<file path="src/rtl/multicycle_ctrl_fsm.sv">
// Multi-cycle KGPRisc control FSM: FETCH/DECODE/EXEC/MEM/WB sequencing with
// variable-latency memory handshakes, branch evaluation, retire counting and traps.
module multicycle_ctrl_fsm #(
    parameter int OPW     = 6,
    parameter int ALUW    = 3,
    parameter int MEM_TMO = 15,
    parameter int CNT_W   = 32
) (
    input  logic             clk,
    input  logic             rst_n,
    input  logic [OPW-1:0]   opcode,
    input  logic             imem_ready,
    input  logic             dmem_ready,
    input  logic             flag_z,
    input  logic             flag_c,
    input  logic             flag_s,
    input  logic             flag_v,
    output logic             imem_req,
    output logic             ir_write,
    output logic             dmem_read,
    output logic             dmem_write,
    output logic [ALUW-1:0]  alu_op,
    output logic             alu_src,
    output logic             flags_we,
    output logic             reg_write,
    output logic             mem_to_reg,
    output logic             pc_write,
    output logic [1:0]       pc_src,
    output logic             push_ret,
    output logic             busy,
    output logic             trap,
    output logic [1:0]       trap_cause,
    output logic [CNT_W-1:0] retired
);

    localparam int TW = $clog2(MEM_TMO + 1);
    localparam logic [TW-1:0] TMO = TW'(MEM_TMO);

    // Opcode map: ALU ops, immediate/shift-amount forms, memory ops, then all branches from 0x14 up
    localparam logic [OPW-1:0] OP_ADD   = OPW'(6'h00);
    localparam logic [OPW-1:0] OP_COMP  = OPW'(6'h01);
    localparam logic [OPW-1:0] OP_AND   = OPW'(6'h02);
    localparam logic [OPW-1:0] OP_XOR   = OPW'(6'h03);
    localparam logic [OPW-1:0] OP_SHLL  = OPW'(6'h04);
    localparam logic [OPW-1:0] OP_SHRL  = OPW'(6'h05);
    localparam logic [OPW-1:0] OP_ADDI  = OPW'(6'h08);
    localparam logic [OPW-1:0] OP_COMPI = OPW'(6'h09);
    localparam logic [OPW-1:0] OP_SHLLV = OPW'(6'h0C);
    localparam logic [OPW-1:0] OP_SHRLV = OPW'(6'h0D);
    localparam logic [OPW-1:0] OP_SHRA  = OPW'(6'h0E);
    localparam logic [OPW-1:0] OP_LW    = OPW'(6'h10);
    localparam logic [OPW-1:0] OP_SW    = OPW'(6'h11);
    localparam logic [OPW-1:0] OP_SHRAV = OPW'(6'h12);
    localparam logic [OPW-1:0] OP_B     = OPW'(6'h14);
    localparam logic [OPW-1:0] OP_BR    = OPW'(6'h15);
    localparam logic [OPW-1:0] OP_BZ    = OPW'(6'h16);
    localparam logic [OPW-1:0] OP_BNZ   = OPW'(6'h17);
    localparam logic [OPW-1:0] OP_BCY   = OPW'(6'h18);
    localparam logic [OPW-1:0] OP_BNCY  = OPW'(6'h19);
    localparam logic [OPW-1:0] OP_BS    = OPW'(6'h1A);
    localparam logic [OPW-1:0] OP_BNS   = OPW'(6'h1B);
    localparam logic [OPW-1:0] OP_BV    = OPW'(6'h1C);
    localparam logic [OPW-1:0] OP_BNV   = OPW'(6'h1D);
    localparam logic [OPW-1:0] OP_CALL  = OPW'(6'h1E);
    localparam logic [OPW-1:0] OP_RET   = OPW'(6'h1F);

    typedef enum logic [2:0] {
        S_IDLE, S_FETCH, S_DECODE, S_EXEC, S_MEM, S_WB, S_TRAP
    } state_t;

    state_t           state, state_next;
    logic [OPW-1:0]   op_q;
    logic [TW-1:0]    wait_cnt;
    logic [1:0]       cause_q;
    logic [CNT_W-1:0] ret_q;
    logic             retire;
    logic             is_lw, is_sw, is_br, timed_out;

    function automatic logic op_legal(input logic [OPW-1:0] op);
        case (op)
            OP_ADD, OP_COMP, OP_AND, OP_XOR, OP_SHLL, OP_SHRL, OP_ADDI, OP_COMPI,
            OP_SHLLV, OP_SHRLV, OP_SHRA, OP_LW, OP_SW, OP_SHRAV,
            OP_B, OP_BR, OP_BZ, OP_BNZ, OP_BCY, OP_BNCY, OP_BS, OP_BNS,
            OP_BV, OP_BNV, OP_CALL, OP_RET: op_legal = 1'b1;
            default:                        op_legal = 1'b0;
        endcase
    endfunction

    assign is_lw      = (op_q == OP_LW);
    assign is_sw      = (op_q == OP_SW);
    assign is_br      = (op_q >= OP_B);
    assign timed_out  = (wait_cnt == TMO);
    assign trap_cause = cause_q;
    assign retired    = ret_q;

    always_ff @(posedge clk or negedge rst_n) begin
        if (!rst_n) state <= S_IDLE;
        else        state <= state_next;
    end

    always_ff @(posedge clk or negedge rst_n) begin
        if (!rst_n) begin
            op_q     <= '0;
            wait_cnt <= '0;
            cause_q  <= '0;
            ret_q    <= '0;
        end else begin
            if (state == S_DECODE) op_q <= opcode;
            // Staying in FETCH/MEM implies ready is low and the limit is not yet reached
            if (state_next != state)
                wait_cnt <= '0;
            else if (state == S_FETCH || state == S_MEM)
                wait_cnt <= wait_cnt + TW'(1);
            if (state_next == S_TRAP && state != S_TRAP)
                cause_q <= (state == S_DECODE) ? 2'b01 : (state == S_FETCH) ? 2'b10 : 2'b11;
            if (retire) ret_q <= ret_q + CNT_W'(1);
        end
    end

    always_comb begin
        state_next = state;
        case (state)
            S_IDLE:   state_next = S_FETCH;
            S_FETCH:  if (imem_ready) state_next = S_DECODE;
                      else if (timed_out) state_next = S_TRAP;
            S_DECODE: state_next = op_legal(opcode) ? S_EXEC : S_TRAP;
            S_EXEC:   if (is_br) state_next = S_FETCH;
                      else if (is_lw || is_sw) state_next = S_MEM;
                      else state_next = S_WB;
            S_MEM:    if (dmem_ready) state_next = is_lw ? S_WB : S_FETCH;
                      else if (timed_out) state_next = S_TRAP;
            S_WB:     state_next = S_FETCH;
            default:  state_next = S_TRAP;
        endcase
    end

    always_comb begin
        imem_req   = 1'b0;
        ir_write   = 1'b0;
        dmem_read  = 1'b0;
        dmem_write = 1'b0;
        alu_op     = '0;
        alu_src    = 1'b0;
        flags_we   = 1'b0;
        reg_write  = 1'b0;
        mem_to_reg = 1'b0;
        pc_write   = 1'b0;
        pc_src     = 2'd0;
        push_ret   = 1'b0;
        retire     = 1'b0;
        busy       = (state != S_IDLE) && (state != S_TRAP);
        trap       = (state == S_TRAP);
        case (state)
            S_FETCH: begin
                imem_req = 1'b1;
                ir_write = imem_ready;
            end
            S_EXEC: begin
                case (op_q)
                    OP_ADDI, OP_LW, OP_SW: begin alu_op = ALUW'(0); alu_src = 1'b1; end
                    OP_COMP:               alu_op = ALUW'(1);
                    OP_COMPI:              begin alu_op = ALUW'(1); alu_src = 1'b1; end
                    OP_AND:                alu_op = ALUW'(2);
                    OP_XOR:                alu_op = ALUW'(3);
                    OP_SHLL:               begin alu_op = ALUW'(4); alu_src = 1'b1; end
                    OP_SHLLV:              alu_op = ALUW'(4);
                    OP_SHRL:               begin alu_op = ALUW'(5); alu_src = 1'b1; end
                    OP_SHRLV:              alu_op = ALUW'(5);
                    OP_SHRA:               begin alu_op = ALUW'(6); alu_src = 1'b1; end
                    OP_SHRAV:              alu_op = ALUW'(6);
                    default:               ;
                endcase
                flags_we = !is_br && !is_lw && !is_sw;
                if (is_br) begin
                    pc_write = 1'b1;
                    retire   = 1'b1;
                    case (op_q)
                        OP_B:    pc_src = 2'd1;
                        OP_BR:   pc_src = 2'd2;
                        OP_RET:  pc_src = 2'd3;
                        OP_CALL: begin pc_src = 2'd1; push_ret = 1'b1; end
                        OP_BZ:   pc_src = {1'b0, flag_z};
                        OP_BNZ:  pc_src = {1'b0, !flag_z};
                        OP_BCY:  pc_src = {1'b0, flag_c};
                        OP_BNCY: pc_src = {1'b0, !flag_c};
                        OP_BS:   pc_src = {1'b0, flag_s};
                        OP_BNS:  pc_src = {1'b0, !flag_s};
                        OP_BV:   pc_src = {1'b0, flag_v};
                        OP_BNV:  pc_src = {1'b0, !flag_v};
                        default: pc_src = 2'd0;
                    endcase
                end
            end
            S_MEM: begin
                dmem_read  = is_lw;
                dmem_write = is_sw;
                if (is_sw && dmem_ready) begin
                    pc_write = 1'b1;
                    retire   = 1'b1;
                end
            end
            S_WB: begin
                reg_write  = 1'b1;
                mem_to_reg = is_lw;
                pc_write   = 1'b1;
                retire     = 1'b1;
            end
            default: ;
        endcase
    end

endmodule

</file>
<file path="config.mk">
export PLATFORM = ihp-sg13g2
export DESIGN_NAME = multicycle_ctrl_fsm
export DESIGN_NICKNAME = d
export VERILOG_FILES = /design/src/rtl/multicycle_ctrl_fsm.sv
export SDC_FILE = /design/constraint.sdc
export NUM_CORES = 1
export LEC_CHECK = 0
export BUFFER_PORTS_ARGS = -buffer_cell sg13g2_buf_4
export CORE_ASPECT_RATIO = 0.5
export CORE_UTILIZATION = 35
export DETAILED_ROUTE_END_ITERATION = 16
export GPL_ROUTABILITY_DRIVEN = 0
export MAX_ROUTING_LAYER = Metal4
export PLACE_DENSITY = 0.54
export SYNTH_ARGS = -nofsm -noshare
export SYNTH_HDL_FRONTEND = slang
export SYNTH_SLANG_ARGS = --single-unit
</file>
<file path="constraint.sdc">
create_clock -name clk -period 1.45 [get_ports clk]
set_clock_uncertainty 0.2 [all_clocks]
set_input_delay 0.2175 -clock clk [delete_from_list [all_inputs] [get_ports clk]]
set_output_delay 0.2175 -clock clk [all_outputs]
set_load 0.01 [all_outputs]
</file>
Yosys cells after proc, flatten, opt, wreduce, memory -nomap -nowiden
Memories as Yosys holds them, arrays and structs flattened.
Index checks and enable logic that the tools add are counted.
{ "word_totals": {"reg_bits": 47, "romBits": 32, "out_inout_bits": 51, "elab_cells": 102, "n_memories": 1} }
{ "mem_list": {"columns": ["name", "depth", "width", "read_ports", "rd_clocked_by_memory_dff", "write_ports", "line_no", "text"], "rows": [
  ["(no name shown)", 32, 1, 1, 0, 0, "80", "case (op)"]
]} }
{ "classes": {"addsub": 2, "n_lt_le_gt_ge": 1, "eq_ne": 35, "mux": 34, "n_reduce_logical": 24} }
{ "op_table": {"columns": ["operator", "count"], "rows": [
  ["$eq 6x5->1 const B", 15],
  ["$add 32x1->32 const B", 1],
  ["$eq 6x4->1 const B", 5],
  ["$pmux 2 s11", 1],
  ["$mux 3", 7],
  ["$mux 1", 18],
  ["$pmux 3 s6", 1],
  ["$pmux 3 s5", 1],
  ["$eq 3x3->1 const B", 4],
  ["$eq 6x2->1 const B", 2],
  ["$eq 6x3->1 const B", 2],
  ["$reduce_or 2->1", 6],
  ["$mux 4", 2],
  ["$logic_not 1->1", 7],
  ["$reduce_or 7->1", 1],
  ["$eq 3x2->1 const B", 2],
  ["$eq 6x1->1 const B", 1],
  ["$ge 6x5->1 const B", 1],
  ["$mux 2", 3],
  ["$logic_and 1x1->1", 5],
  ["$add 4x1->4 const B", 1],
  ["$eq 4x4->1 const B", 1],
  ["$eq 3x1->1 const B", 1],
  ["$logic_not 3->1", 1],
  ["other kinds (6)", 7]
]} }

Longest topological paths before layout
Gate-level depths: netlist of run 1.
{ "logic_depth": {"word_depth": 7, "mapped_depth": 8} }

Worst setup path before layout of run 1
OpenSTA, ideal clock, no wires.
{ "synth_path": {"path_kind": "reg-to-reg", "from": "register ret_q[3] (netlist: retired[3])", "to": "register ret_q[26] (netlist: retired[26])", "setup_time_ns": 0.123, "arrival_time_ns": 1.231, "slack_ns": -0.104, "path_stages_with_launch": 7, "path_buffers": 0, "synth_period_minus_slack_ns": 1.554, "cell_sequence": "dfrbpq_1 > and3_2 > and4_2 > nand4_1 > nor4_2 > nand4_1 > xnor2_1"} }
{ "synth_via": {"elab_chain_len": 1} }
{ "synth_lines": {"columns": ["item", "line_no", "text"], "rows": [
  ["start: declaration", "75", "logic [CNT_W-1:0] ret_q;"],
  ["start signal: assignment", "116", "if (retire) ret_q <= ret_q + CNT_W'(1);"],
  ["$add 32x1->32", "116", null]
]} }
No other way between the ends.
A chain may end at the register's enable or synchronous reset.

Worst setup path after layout of run 1
{ "layout_path": {"from": "register ret_q[3] (netlist: retired[3])", "to": "register ret_q[18] (netlist: retired[18])"} }
The elaborated chain is that of the path after synthesis.

==> flow_metrics.tcl, run 1 <==
set metrics [dict create \
    diodes 0 \
    placed_area_sq_um 6243 \
    p_leak_nw 420.5 \
    start_kind "register" \
    via_per_inst 5.468 \
    critical_path_arrival_ns 1.37 \
    vdd_ir_drop_max_mv 30.98 \
    stdcell_count 468 \
    fillers 723 \
    cts.sinks 47 \
    start_util 0.3627 \
    ys_seq_area_frac 0.4887 \
    endpoint_kind "register" \
    hold_buffers 0 \
    final_cell_mix "86 x buf_1, 62 x buf_4, 35 x dfrbpq_1" \
    finalHoldViolations 0 \
    syn_area_sq_um 4712 \
    grt_first_pass_wirelength_microns 16480 \
    power.density_nw_per_um2 729.4 \
    rsz0062_at_grt "true" \
    design_area_sq_um 7176 \
    root_buffer "buf_8" \
    rr_worst_depth 8 \
    core.rowCount 21 \
    wl_metal2_microns 5865 \
    final_util 0.5523 \
    fin_nets 477 \
    drcViolationCount 0 \
    drtAntennaViolNets 0 \
    cts_buffers 9 \
    clockBufferDepth 2 \
    crit_start "retired[3]" \
    hpwl_microns 8034 \
    drive_above_1_share 0.3440 \
    wirelength_microns 10560 \
    status "finished, violations left" \
    power_mw 5.234 \
    cap_violations 0 \
    required_ns 1.30 \
    vias 2559 \
    worst_slew_pin_slew_ns 0.2511 \
    clk_pin_slew_ns 0.03 \
    ys_seq_elements 47 \
    synth.avg_cell_area_sq_um 16.95 \
    taps 0 \
    multi_input_area_sq_um 2364 \
    final_common_cell "buf_1" \
    setup_viol 24 \
    cts_tree "done" \
    insertion_delay_ns 0.17 \
    port_buffers 64 \
    critical_path_class "reg2reg" \
    die_y_microns 117.0 \
    drtPass1Iterations 4 \
    htree_levels 3 \
    synth_cell_types 35 \
    reg2reg_slack_ns -0.06 \
    track_usage 0.08279 \
    routedWlPerCell_microns 22.56 \
    period_minus_slack_ns 1.514 \
    slew_headroom 0.8999 \
    setup_ws_ns -0.06389 \
    synthCells 278 \
    die_area_sq_um 23300 \
    drv_fanout 0 \
    drtIter0Drc 115 \
    critPathMaxFanout 7 \
    synth_top_area_share 0.4887 \
    grt_pass1_vias 2683 \
    hp-class "in2reg" \
    overflow 0 \
    synth_area_leaders "dfrbpq_1 49%, xnor2_1 9.2%, nand2_1 4.8%, o21ai_1 3.1%, xor2_1 3.1%" \
    area_delta_synth_final_pct 52.29 \
    dr_wl_metal4_microns 240 \
    finalCritPeriodShare 1.044 \
    syn_nets 292 \
    dr_wl_metal3_microns 4450 \
    placedCellCount 420 \
    worstSetupEndpoint "retired[18]" \
    drv_slew 0 \
    r2r-start "retired[3]" \
    dieWidth_microns 199.1 \
    synth_top_area_cell "dfrbpq_1" \
    max_freq_ghz 0.6606 \
    hold-worst-slack_ns 0.01901 \
    grt_max_degree 9 \
    ys_warn_count 1 \
    antenna_found_initial 0 \
    core_sq_um 12990 \
    seqCellArea_sq_um 2324 \
    regToRegEndpoint "retired[18]" \
    ios 65 \
    violations "negative setup slack" \
]
## flip-flops by register name, summed over array words and instances (netlist names)
register    count
op_q            6
retired        32
state           3
trap_cause      2
wait_cnt        4
## per-stage QoR
stage | setup slack [ns] | TNS [ns]
floorplan | -0.08110 | -0.3182
detailed placement | -0.1032 | -1.188
global route | -0.1820 | -4.621
CTS | -0.05276 | -0.3067
finish | -0.06389 | -0.6568
global placement | -0.05254 | -0.4193
## report_power, final
part / switching (mW) / internal, mW / total (mW)
combinational: 0.958 / 1.19 / 2.15
sequential: 0.124 / 2.12 / 2.25
clock: 0.333 / 0.505 / 0.838
total: 1.42 / 3.82 / 5.23
## kinds of logic (layout without fill, tap and decap cells)
group / Yosys count / in the layout / share of synthesized area
buffers and inverters: 21 / 211 / 0.03504
flip-flops: 47 / 47 / 0.4887
multiplexers: 6 / 6 / 0.02310
AO/OA/AOI/OAI: 31 / 31 / 0.06235
AND/OR/NAND/NOR: 133 / 133 / 0.2676
XOR/XNOR: 40 / 40 / 0.1232
## repair_timing
action                                  CTS  global route
resized for setup                        41            37
pin swaps                                24            36
endpoints found under the setup margin   42            50
setup buffers                            11            23
## how the worst min path moves through the flow
| stage | start | to | slack [ns] | depth (start not counted) |
|---|---|---|---|---|
| after floorplan | retired[5] | retired[5] | 0.08 | 1 |
| after global placement | retired[31] | retired[31] | 0.08 | 1 |
| after detailed placement | retired[31] | retired[31] | 0.07 | 1 |
| after CTS | opcode[1] | op_q[1] | 0.007 | 3 |
| after global routing | opcode[1] | op_q[1] | 0.01 | 3 |
| final | opcode[1] | op_q[1] | 0.02 | 3 |
## metal layers
layer	part of all wire	GRT usage
Metal2	0.56	0.1489
Metal5	0	-
Metal4	0.023	0.0003817
Metal3	0.42	0.09554
## cells in the mapped netlist, drive strengths merged
cell and instances:
a21oi 10, a221oi 1, a22oi 4, and2 9, and3 7, and4 5, buf 8, dfrbpq 47
inv 13, mux2 6, nand2 31, nand2b 7, nand3 15, nand3b 2, nand4 12, nor2 18
nor2b 8, nor3 12, nor4 3, o21ai 16, or2 3, or4 1, xnor2 30, xor2 10
## critical path: stages (launching register included)
cell,delay [ns]
dfrbpq_2,0.18
and3_2,0.14
and4_2,0.19
buf_2,0.09
nand2_2,0.06
nor4_2,0.14
buf_2,0.14
nand4_1,0.13
xnor2_1,0.12
## layout make-up
class | count | share of cell area
flip-flops and latches | 47 | 0.3239
repair buffers | 182 | 0.2994
inverters | 13 | 0.01087
clock inverters | 1 | 0.0007585
clock buffers | 15 | 0.03565
multi-input cells | 210 | 0.3295
Power figures use the tool's default switching activity.
==> run 2, diff against run 1 <==
==> constraint.sdc (replaced) <==
create_clock -name clk -period 1.45 [get_ports clk]
set_clock_uncertainty 0.2 [all_clocks]
set_input_delay 0.2175 -clock clk [delete_from_list [all_inputs] [get_ports clk]]
set_output_delay 0.2175 -clock clk [all_outputs]
set_load 0.02 [all_outputs]
==> run 2 against run 1 <==
Clock power increased by 0.5%. Highest routed layer unchanged. Global-route usage increased by 0.081 points. Non-clock buffer count fell by 6. Routed wire length shrank 0.41%. The run still ends with negative setup slack unresolved. Via count fell by 0.82%. Utilization down 0.43 points. Sequential power barely moved. Final area down 0.78%. Register-to-register slack got worse by 0.02 ns.
==> flow_metrics.tcl, run 2 (synthesis gave the netlist of run 1 again) <==
set metrics [dict create \
    status "finished, violations left" \
    violations "negative setup slack" \
    drcViolationCount 0 \
    stdcell_count 462 \
    insertion_delay_ns 0.17 \
    wirelength_microns 10510 \
    largest_reg_flops 32 \
    fillers 739 \
    placedCellCount 421 \
    seqCellArea_sq_um 2324 \
    vias 2538 \
    max_freq_ghz 0.6537 \
    drtPass1Iterations 5 \
    cts_tree "done" \
    die_y_microns 117.0 \
    vdd_ir_drop_max_mv 12.41 \
    htree_levels 3 \
    setup_ws_ns -0.07973 \
    final_cell_mix "73 x buf_1, 59 x buf_4, 35 x dfrbpq_1" \
    rsz0062_at_grt "true" \
    cts.sinks 47 \
    routedWlPerCell_microns 22.76 \
    setup_viol 29 \
    critical_path_arrival_ns 1.38 \
    endpoint_kind "register" \
    p_leak_nw 422.4 \
    grt_max_degree 9 \
    die_area_sq_um 23300 \
    taps 0 \
    ios 65 \
    hpwl_microns 7972 \
    slew_headroom 0.9073 \
    start_kind "register" \
    drv_slew 0 \
    grt_pass1_vias 2691 \
    drtIter0Drc 94 \
    clockBufferDepth 2 \
    grt_first_pass_wirelength_microns 16500 \
    hp-class "in2reg" \
    via_per_inst 5.494 \
    antenna_found_initial 0 \
    drive_above_1_share 0.3658 \
    area_delta_synth_final_pct 51.10 \
    diodes 0 \
    design_area_sq_um 7120 \
    critPathMaxFanout 5 \
    finalHoldViolations 0 \
    dieWidth_microns 199.1 \
    core.rowCount 21 \
    clk_pin_slew_ns 0.03 \
    drv_fanout 0 \
    track_usage 0.08360 \
    placed_area_sq_um 6272 \
    cts_buffers 9 \
    final_common_cell "buf_1" \
    start_util 0.3627 \
    worst_slew_pin_slew_ns 0.2324 \
    required_ns 1.30 \
    multi_input_area_sq_um 2370 \
    power.density_nw_per_um2 739.2 \
    tns_ns -1.249 \
    fin_nets 471 \
    period_minus_slack_ns 1.530 \
    core_sq_um 12990 \
    drtAntennaViolNets 0 \
    cap_violations 0 \
    root_buffer "buf_8" \
    finalCritPeriodShare 1.055 \
    port_buffers 64 \
    overflow 0 \
    critical_path_class "reg2reg" \
]
==> run 2: changes by cell type in the layout (fill, tap and decap cells not counted) <==
cell           before  now
buf_16              2    1
nand2b_1            6    5
nor3_2              8    7
nor2b_1             4    3
buf_8              25   26
nor3_1              4    5
buf_2              22   31
nor2_1             13   12
nor2_2              5    6
dlygate4sd3_1       0    1
buf_4              62   59
nand2b_2            1    2
nor2b_2             4    5
buf_1              86   73
==> run 2: through the flow <==
stage               hold WS, ns  utilization  power [mW]  setup slack (ns)
floorplan               0.09907            -       3.203          -0.08973
global placement        0.07366       0.4828       3.897          -0.05864
detailed placement      0.07044       0.4828       3.922          -0.09182
CTS                   0.0006916       0.5284       5.110          -0.07878
global route           0.004855       0.5480       5.564           -0.1522
finish                  0.01156       0.5480       5.263          -0.07973
==> run 2: cell type report <==
cell class                      instances  area share
Inverter                               13     0.01096
Clock buffer                           15     0.03593
Multi-Input combinational cell        210      0.3328
Clock inverter                          1   0.0007645
Sequential cell                        47      0.3265
Timing Repair Buffer                  176      0.2931
==> run 2: critical path: stages, from the launching register on <==
cell and delay, ns:
dfrbpq_2 0.20, nand2b_2 0.12, nor3_1 0.11, a22oi_1 0.10, buf_8 0.11, buf_8 0.08
nor3_2 0.13, buf_2 0.13, and3_1 0.13, xor2_1 0.09
==> run 2: report_power, final <==
part           switching (mW)  total (mW)  internal (mW)
sequential              0.117        2.24           2.12
combinational            1.01        2.18           1.17
clock                   0.337       0.842          0.505
total                    1.47        5.26           3.80
==> run 2: metal layers <==
layer / wire length, microns / track usage
Metal5: 0 / -
Metal2: 5957 / 0.1532
Metal3: 4326 / 0.09420
Metal4: 230 / 0.0003817
==> run 2: repair_timing <==
item                                   4_1_cts  5_1_grt
hold buffers                                 0        1
setup endpoints to repair                   35       50
setup buffers                               14       15
resized for setup                           39       35
endpoints found under the hold margin        0        1
pin swaps                                   19       25
==> run 2: worst paths after layout <==
check	startpoint	endpoint	slack (ns)	depth (start not counted)
min in group asynchronous	rst_n	retired[7]	0.39	2
worst min-delay path	opcode[0]	op_q[0]	0.01	3
worst max register to register	state[1]	retired[7]	-0.08	9
worst min register to register	retired[31]	retired[31]	0.08	1
max in group asynchronous	rst_n	state[0]	0.29	4
worst max-delay path	state[1]	retired[7]	-0.08	9
==> run 3, diff against run 2 <==
--- a/config.mk
+++ b/config.mk
@@ -5,6 +5,7 @@
 export SDC_FILE = /design/constraint.sdc
 export NUM_CORES = 1
 export LEC_CHECK = 0
+export ABC_AREA = 1
 export BUFFER_PORTS_ARGS = -buffer_cell sg13g2_buf_4
 export CORE_ASPECT_RATIO = 0.5
 export CORE_UTILIZATION = 35
==> run 3 against run 2 <==
Final area increased by 14%. Non-clock buffer count up 56. Critical path depth increased by 8. Global-route usage grew 0.75 points. The flow still finishes with violations (negative setup slack). Maximum frequency decreased by 7.6%. Via count rose by 21%. Largest power group unchanged. Count of clock-buffer cells in the layout unchanged. Utilization rose by 5.7 points. Power is 51% lower. Synthesized cell count is 29% higher.
==> flow_metrics.tcl, run 3 <==
set metrics [dict create \
    via_per_inst 5.108 \
    whs_path_depth 3 \
    cts.sinks 47 \
    hpwl_microns 9006 \
    synth_top_area_share 0.4620 \
    stdcell_count 602 \
    clkPwrFrac 0.329 \
    dr_wl_metal4_microns 198 \
    start_util 0.3727 \
    final_common_cell "buf_1" \
    synthFlopType "dfrbpq_1" \
    critical_path_arrival_ns 1.51 \
    port_buffers 64 \
    routed.top_layer "Metal4" \
    antenna_found_initial 0 \
    hp-class "in2reg" \
    synth_cell_types 26 \
    diodes 0 \
    finalHoldViolations 0 \
    hold_buffers 0 \
    drcViolationCount 0 \
    synth_compound_area_frac 0.1110 \
    worst_slew_pin_slew_ns 0.2004 \
    ys_warn_count 1 \
    syn_nets 373 \
    power.share.combinational 0.024 \
    setup_ws_ns -0.2061 \
    routedWlPerCell_microns 19.68 \
    p_leak_nw 395.5 \
    ys_seq_elements 47 \
    drv_fanout 0 \
    wirelength_microns 11850 \
    setup_viol 45 \
    fin_nets 611 \
    yosys.area_share.simple 0.2883 \
    rsz0062_at_grt "true" \
    synth_area_leaders "dfrbpq_1 46%, nand2_1 8.3%, nor2_1 5.8%, o21ai_1 5.6%, inv_1 5.6%" \
    placedCellCount 545 \
    die_y_microns 119.4 \
    syn_area_sq_um 4984 \
    taps 0 \
    drv_slew 0 \
    dieWidth_microns 203.8 \
    synth_xor_area_frac 0.06698 \
    critPathMaxFanout 3 \
    status "finished, violations left" \
    rr_worst_depth 17 \
    track_usage 0.09106 \
    synth_comb_area_leader "simple AND/OR/NAND/NOR gates" \
    ios 65 \
    area_delta_synth_final_pct 62.36 \
    grt_max_degree 9 \
    final_util 0.6051 \
    synth_top_area_cell "dfrbpq_1" \
    vdd_ir_drop_max_mv 5.094 \
    slew_headroom 0.9201 \
    max_freq_ghz 0.6038 \
    power_frac_seq 0.648 \
    start_kind "register" \
    synth.avg_cell_area_sq_um 13.88 \
    required_ns 1.30 \
    drtAntennaViolNets 0 \
    clk_pin_slew_ns 0.03 \
    cts_buffers 9 \
    core_sq_um 13370 \
    power.density_nw_per_um2 319.9 \
    p_switching_mw 0.3780 \
    drive_above_1_share 0.3339 \
    finalCritPeriodShare 1.142 \
    synth_commonest_cells "57 x nand2_1, 51 x inv_1, 47 x dfrbpq_1" \
    die_area_sq_um 24320 \
    swShare 0.1460 \
    root_buffer "buf_8" \
    cap_violations 0 \
    muxShareOfSynthArea 0.003640 \
    drtIter0Drc 122 \
    critical_path_class "reg2reg" \
    cts_tree "done" \
    vias 3075 \
    drtPass1Iterations 4 \
    dr_wl_metal3_microns 4699 \
    grt_first_pass_wirelength_microns 18800 \
    final_cell_mix "134 x buf_1, 63 x buf_4, 47 x nand2_1" \
    htree_levels 3 \
    clockBufferDepth 2 \
    core.rowCount 21 \
    violations "negative setup slack" \
    intPower_mw 2.210 \
    ys_seq_area_frac 0.4620 \
    largest_reg_flops 32 \
    period_minus_slack_ns 1.656 \
    grt_pass1_vias 3114 \
    endpoint_kind "register" \
    insertion_delay_ns 0.18 \
    synthCells 359 \
    wl_metal2_microns 6950 \
    synth.most_common_cell "nand2_1" \
    overflow 0 \
]
[run 3: power by group through the flow]
stage	logic [mW]	clock network [mW]	registers [mW]
finish	0.0612	0.851	1.68
global route	0.0675	0.925	1.67
CTS	0.0615	0.865	1.68
detailed placement	0.0603	0	1.69
global placement	0.0587	0	1.69
floorplan	0.00901	0	1.69
[run 3: cell families (layout without fill, tap and decap cells)]
group | Yosys count | after routing
xor gates and xnor gates | 23 | 23
AOI/OAI and AO/OA | 59 | 59
DFF | 47 | 47
and+or+nand+nor | 170 | 170
buffers and inverters | 59 | 302
muxes | 1 | 1
[run 3: final timing paths]
| path | from | end | slack, ns |
|---|---|---|---|
| worst min register to register | trap_cause[0] | trap_cause[0] | 0.11 |
| worst min-delay path | opcode[5] | op_q[5] | 0.03 |
| min in group asynchronous | rst_n | retired[20] | 0.05 |
| max in group asynchronous | rst_n | op_q[2] | 0.64 |
| worst max register to register | op_q[5] | retired[15] | -0.21 |
| worst max-delay path | op_q[5] | retired[15] | -0.21 |
[run 3: metrics by stage]
| stage | hold WS [ns] | setup TNS [ns] | setup slack [ns] | area, sq um | total power, mW |
|---|---|---|---|---|---|
| 2_1_floorplan | 0.09941 | -1.248 | -0.1467 | 5035 | 1.701 |
| 3_3_place_gp | 0.08465 | -2.538 | -0.1425 | 6893 | 1.749 |
| 3_5_place_dp | 0.09749 | -3.412 | -0.1930 | 6893 | 1.751 |
| 4_1_cts | 0.02223 | -4.092 | -0.1805 | 7662 | 2.603 |
| 5_1_grt | 0.02446 | -11.00 | -0.3516 | 8092 | 2.667 |
| 6_report | 0.03183 | -5.831 | -0.2061 | 8092 | 2.589 |
[run 3: routing by layer]
metal   vias to the layer above  global-route usage
Metal1                     1689                   -
Metal2                     1344              0.1777
Metal3                       42             0.09437
Metal4                        0                   0
Metal5                        -                   -
[run 3: cell type report]
class                           instances  area [sq um]
Clock inverter                          1         5.443
Timing Repair Buffer                  232          2586
Clock buffer                           15         255.8
Inverter                               54         324.8
Sequential cell                        47          2332
Fill cell                             713          5282
Multi-Input combinational cell        253          2589
[run 3: timing repair]
item                       in CTS  in global routing
setup endpoints to repair      47                 52
pin swaps                      20                 21
setup buffers                  26                 23
hold endpoints to repair        0                  0
resized for setup              54                 51
[run 3: worst max-delay path, stage by stage (launching register included)]
cell	delay (ns)
dfrbpq_2	0.18
inv_2	0.03
nand2_2	0.06
buf_2	0.09
buf_1	0.06
nor2_1	0.06
o21ai_1	0.07
nand2_2	0.05
nor2_2	0.03
nand2_1	0.03
nand2_1	0.06
nand2_2	0.06
buf_1	0.08
nand3_1	0.09
inv_1	0.07
nand3_1	0.09
nor2b_1	0.10
xnor2_1	0.11
